$ cat src/rtl/nibble_serial_add_ctrl.sv
// rtl/nibble_serial_add_ctrl.sv - wide add/subtract sequenced over a shared 4-bit adder slice
// One nibble per cycle, LSB first; the external slice is purely combinational.
module nibble_serial_add_ctrl #(
  parameter int NIBBLES = 4
) (
  input  logic                 clk,
  input  logic                 rst_n,
  input  logic                 start_valid,
  output logic                 start_ready,
  input  logic [4*NIBBLES-1:0] op_a,
  input  logic [4*NIBBLES-1:0] op_b,
  input  logic                 cin,
  input  logic                 sub,
  output logic [3:0]           add_x,
  output logic [3:0]           add_y,
  output logic                 add_cin,
  input  logic [3:0]           add_s,
  input  logic                 add_cout,
  output logic                 busy,
  output logic                 done_valid,
  input  logic                 done_ready,
  output logic [4*NIBBLES-1:0] result,
  output logic                 cout,
  output logic                 overflow
);

  localparam int W    = 4 * NIBBLES;
  localparam int IDXW = (NIBBLES > 1) ? $clog2(NIBBLES) : 1;
  localparam logic [IDXW-1:0] LAST = IDXW'(NIBBLES - 1);

  typedef enum logic [1:0] {
    IDLE = 2'd0,
    RUN  = 2'd1,
    DONE = 2'd2
  } state_t;

  state_t          state;
  state_t          state_n;
  logic [IDXW-1:0] idx;
  logic            carry;
  logic [W-1:0]    a_reg;
  logic [W-1:0]    b_reg;
  logic            last_nib;

  assign last_nib = (idx == LAST);

  always_ff @(posedge clk or negedge rst_n) begin
    if (!rst_n) begin
      state <= IDLE;
    end else begin
      state <= state_n;
    end
  end

  always_comb begin
    state_n     = state;
    start_ready = 1'b0;
    busy        = 1'b1;
    done_valid  = 1'b0;
    add_x       = 4'h0;
    add_y       = 4'h0;
    add_cin     = 1'b0;
    case (state)
      IDLE: begin
        start_ready = 1'b1;
        busy        = 1'b0;
        if (start_valid) state_n = RUN;
      end
      RUN: begin
        add_x   = a_reg[{idx, 2'b00} +: 4];
        add_y   = b_reg[{idx, 2'b00} +: 4];
        add_cin = carry;
        if (last_nib) state_n = DONE;
      end
      DONE: begin
        done_valid = 1'b1;
        if (done_ready) state_n = IDLE;
      end
      default: state_n = IDLE;
    endcase
  end

  // Subtraction is folded into the operand capture: B is stored inverted and the carry seeded with 1.
  always_ff @(posedge clk or negedge rst_n) begin
    if (!rst_n) begin
      idx      <= '0;
      carry    <= 1'b0;
      a_reg    <= '0;
      b_reg    <= '0;
      result   <= '0;
      cout     <= 1'b0;
      overflow <= 1'b0;
    end else begin
      case (state)
        IDLE: begin
          if (start_valid) begin
            a_reg <= op_a;
            b_reg <= sub ? ~op_b : op_b;
            carry <= sub ? 1'b1 : cin;
            idx   <= '0;
          end
        end
        RUN: begin
          result[{idx, 2'b00} +: 4] <= add_s;
          carry                     <= add_cout;
          if (last_nib) begin
            cout     <= add_cout;
            overflow <= (a_reg[W-1] == b_reg[W-1]) & (add_s[3] != a_reg[W-1]);
          end else begin
            idx <= idx + 1'b1;
          end
        end
        default: begin
        end
      endcase
    end
  end

endmodule

$ cat config.mk
export PLATFORM = asap7
export DESIGN_NAME = nibble_serial_add_ctrl
export DESIGN_NICKNAME = d
export VERILOG_FILES = /design/src/rtl/nibble_serial_add_ctrl.sv
export SDC_FILE = /design/constraint.sdc
export NUM_CORES = 1
export LEC_CHECK = 0
export ABC_CLOCK_PERIOD_IN_PS = 410
export BUFFER_PORTS_ARGS = -buffer_cell BUFx2_ASAP7_75t_R
export CAP_MARGIN = 5
export CORE_ASPECT_RATIO = 2
export CORE_MARGIN = 1
export CORE_UTILIZATION = 25
export CORNER = WC
export DETAILED_ROUTE_END_ITERATION = 8
export GPL_TIMING_DRIVEN = 0
export MAX_ROUTING_LAYER = M5
export PLACE_DENSITY_LB_ADDON = 0.12
export SLEW_MARGIN = 30
export SYNTH_ARGS = -nofsm -noshare
export SYNTH_HDL_FRONTEND = slang
export SYNTH_SLANG_ARGS = --single-unit
$ cat constraint.sdc
# times in ps, capacitances in fF
create_clock -name clk -period 410 [get_ports clk]
set_input_delay 61.5 -clock clk [delete_from_list [all_inputs] [get_ports clk]]
set_output_delay 61.5 -clock clk [all_outputs]
set_load 2 [all_outputs]
=== Yosys cells after proc, flatten, opt, wreduce, memory -nomap -nowiden ===
Cells that the tools add are included.

* $add $sub $neg: 2
* Eq/ne operators: 9
* Shift-type cells: 4
* Muxes and demuxes: 18
* Bitwise logic cells: 2
* Reduce and logical (&&, ||, !) cells: 7

{| class="wikitable"
|+ Operators with widths
! cell !! count
|-
| variable part select 16 x 5 -> 4 bit || 2
|-
| bitwise mux 16 bit || 1
|-
| two-way mux 16 bit || 1
|-
| inverter 16 bit || 1
|-
| variable shift 4 x 6 -> 16 bit (first input constant) || 1
|-
| variable part select 4 x 6 -> 16 bit || 1
|-
| two-way mux 2 bit || 5
|-
| two-way mux 4 bit || 2
|-
| != test 2 bit (second input constant) || 4
|-
| two-way mux 1 bit || 6
|-
| negation 4 -> 6 bit || 1
|-
| one-hot mux 2 bit (3 select lines) || 1
|-
| AND reduction 2 bit || 3
|-
| AND reduction 3 bit || 2
|-
| equality test 2 bit (second input constant) || 2
|-
| one-hot mux 2 bit (2 select lines) || 1
|-
| adder 2 x 1 -> 2 bit (second input constant) || 1
|-
| equality test 2 x 1 -> 1 bit (second input constant) || 1
|-
| zero test 2 bit || 1
|-
| one-hot mux 1 bit (2 select lines) || 1
|-
| nonzero test 2 bit || 1
|-
| AND 1 bit || 1
|-
| equality test 1 bit || 1
|-
| != test 1 bit || 1
|}

* Flip-flop bits (word level): 55
* Input port bits: 43
* Output and inout port bits: 30
* Word-level logic and storage cells: 50

=== Logic depth before layout (Yosys ltp) ===
* Depth in word-level cells: 3
* Depth in mapped cells: 5
* Gate-level depth less buffers: 3

=== Worst setup path before layout ===
No wires, ideal clock.

* Kind: reg2out
* Start point: register idx[1]
* End point: output port add_x[3]
* Arrival time: 287.1 ps
* Data required time: 348.5 ps
* Setup slack: 61.4 ps
* Stages on the path, launching flop included: 5
* Buffers on the path: 2
* Path through: DFFASRHQNx1 -> BUFx12f -> BUFx2 -> OA211x2 -> OA21x2

* Cells in the longest elaborated chain, start to end: 2

{| class="wikitable"
|+ RTL lines
! item !! line !! text
|-
| from (decl) || 39 || <nowiki>logic [IDXW-1:0] idx;</nowiki>
|-
| from (signal assigned) || 110 || <nowiki>idx <= idx + 1'b1;</nowiki>
|-
| variable part select 16 x 5 -> 4 bit || 70 || <nowiki>add_x = a_reg[{idx, 2'b00} +: 4];</nowiki>
|-
| two-way mux 4 bit || 63 || <nowiki>case (state)</nowiki>
|-
| to (decl) || 14 || <nowiki>output logic [3:0] add_x,</nowiki>
|}

Every way passes these cells.

=== Worst setup path in the final report ===
* Start point: register idx[1]
* End point: output port add_x[0]

Same word-level chain as after synthesis.

==> metrics.txt <==
Max Slew Vio Count 0; final instance area 60.3 µm²; GRT Util Overall 7.67%; Slew @ Worst Pin 117 ps; Inserted Diodes 0; Syn. warnings 1; grt ovf 0; clock slew at reported path FFs 46 ps; M3 routed WL 647 µm; setup_tns -502 ps; # port buffers 71; vias 3175; Syn-to-layout area delta 36.2%; flop-to-flop setup slack around 30 ps; clock share of power 9.2%; site row count 69; initial core utilization 25.5%; RSZ-0062 raised after global routing true; Die Height 20.8 µm; Sw Pwr between 200 and 300 µW; outcome finished, violations left; Crit Path Max Fanout 6; critical path required time 349 ps; dpl cells ~560; CTS tree done; most common cell after layout, fill and taps aside BUFx2; CTS root buf BUFx4; detailed-placement wirelength estimate between 800 and 900 µm; violated checks setup timing; Post-Syn Area 44.3 µm²; CP Capture Type output port; routed wl M4 48 µm; Flop pwr share about 31%; Reg area between 20 and 25 µm²; maximum clock path buffer count 2; Final GP Congestion 0.558; Peak VDD IR 2.72 mV; post-synthesis sequential area ratio 47.1%; fillcell total around 940; Pwr per Cell Area 13200 nW/µm²; crit path DAT 416 ps; MaxCap Viol Count 0; DRT Wirelength 1130 µm; final worst slack -67.6 ps; CTS Sinks 55; DRT iter0 DRCs 62; non-filler cells in the finished layout 590; post-route ant nets 0; Core ar. 174 µm²; drt first pass iters 4; Fin. Hold Viols 0; Worst Path Class, Setup reg -> out; most frequent cells in the layout BUFx2, DFFASRHQNx1, TIEHIx1; CP cell instances BUFx12 -> BUFx12f -> NAND2x1 -> OA211x2 -> OA21x2 -> BUFx6f; CP Launch Type flip-flop; post-DR wirelength/cell 1.91 µm; Gate Count Post-Synth about 300; H-tree depth 2; internal power 507 µW; io pins 73; M2 WL 358 µm; critical path's top delay family buffers and inverters; Setup-failing EPs final 8; multi-input combinational cell area 19.1 µm²; #FFs+latches synth 55; ratio of cells with drive above 1 in the final layout 46.7%; FMAX 2.09 GHz; Comb power frac 59.8%; Core Util, Final approximately a third; Placed Area 56.5 µm²; Slew headroom 63.6%; total power roughly 800 µW; Slowest Stage Delay on Critical Path 106 ps; crit path buf inv count 3; CTS Buf Count 5; Sw Share a little over a third; vias in the first global route 3229; Leak between 500 and 600 nW; clock period minus worst slack 478 ps; Synth Area per Inst 0.148 µm²; first-pass GRT wire length 1730 µm; post-synth cell types 34; largest net degree at the start of global routing 27; # nets final 494; CP max-delay cell DFFASRHQNx1; worst hold path class in -> reg; die area 238 µm²; routed vias/inst roughly 5.4; worst skew pair latency 86 ps; Final Skew 6.48 ps; crit share post-route 116%; # DRC 0; Die Wd 11.4 µm
## power groups by stage
stage	sequential (mW)	clock (mW)	combinational, mW
CTS	0.248	0.0750	0.480
global placement	0.255	0	0.419
finish	0.247	0.0734	0.477
global route	0.251	0.0782	0.502
detailed placement	0.255	0	0.423
floorplan	0.250	0	0.326
## cell type report
cell class / count / area share, %
multi-input cells: 180 / 31.6
repair buffers: 92 / 13.7
clock inverters: 1 / 0.121
plain buffers: 21 / 4.78
clock buffers: 7 / 1.47
well taps: 138 / 6.67
flip-flops and latches: 55 / 34.6
inverters: 41 / 3.14
tie cells: 55 / 3.99
## metal layers
layer	track usage [%]	part of all wire, %	vias up
M1	-	-	1247
M2	10.4	32	1721
M3	14.0	57	150
M4	1.21	4.3	57
M5	2.70	6.3	0
M6	-	0	0
M7	-	0	-
## synthesized netlist by cell type (all sizes together)
cell type,number,share of area (%)
AND5,9,2.4
INV,41,4.2
OR4,2,0.46
OR5,4,1.1
NAND2,33,6.5
OA31,1,0.49
OAI21,1,0.26
OR2,1,0.20
TIEHI,1,0.099
AO21,31,6.4
AND2,10,2.0
DFFASRHQN,55,47
XNOR2,8,2.9
AND3,3,0.86
AO221,1,0.33
NOR2,10,2.0
XOR2,8,2.9
AND4,6,1.4
AO32,1,0.26
OA21,29,6.7
AOI21,1,0.26
OR3,2,0.39
BUF,22,5.7
NAND3,2,0.72
OA211,17,4.5
## cells by family (layout without fill, tap and decap cells)
kind of cell	Yosys count	in the layout	synth area share, %
flops	55	55	47.1
simple gates	82	82	17.9
compound gates	82	82	19.2
buf+inv	63	162	9.94
xor+xnor	16	16	5.79
other cells	1	55	0.0987
## worst paths after layout
kind | start | to | cells past startpoint
hold / removal | add_cout | carry | 2
setup / recovery | idx[1] | add_x[0] | 6
setup reg to reg | state[1] | a_reg[11] | 5
hold reg to reg | overflow | overflow | 1
min in group asynchronous | rst_n | a_reg[3] | 3
max in group asynchronous | rst_n | b_reg[8] | 4
## repair_timing
| action | 4_1_cts | 5_1_grt |
|---|---|---|
| resized for setup | 37 | 3 |
| setup endpoints to repair | 12 | 11 |
| endpoints found under the hold margin | 15 | 0 |
| cloned | 1 | 0 |
| setup buffers | 7 | 1 |
| pin swaps | 6 | 1 |
| hold buffers | 10 | 0 |
## through the flow
| step | setup WS, ps | hold slack, ps |
|---|---|---|
| after floorplan | 61.4 | 33.3 |
| after global placement | 11.6 | 84.7 |
| after detailed placement | 10.1 | 68.4 |
| after CTS | -68.2 | 6.63 |
| after global routing | -81.4 | 4.45 |
| final | -67.6 | 9.43 |
Note: power is estimated with default switching activity, not from simulation.
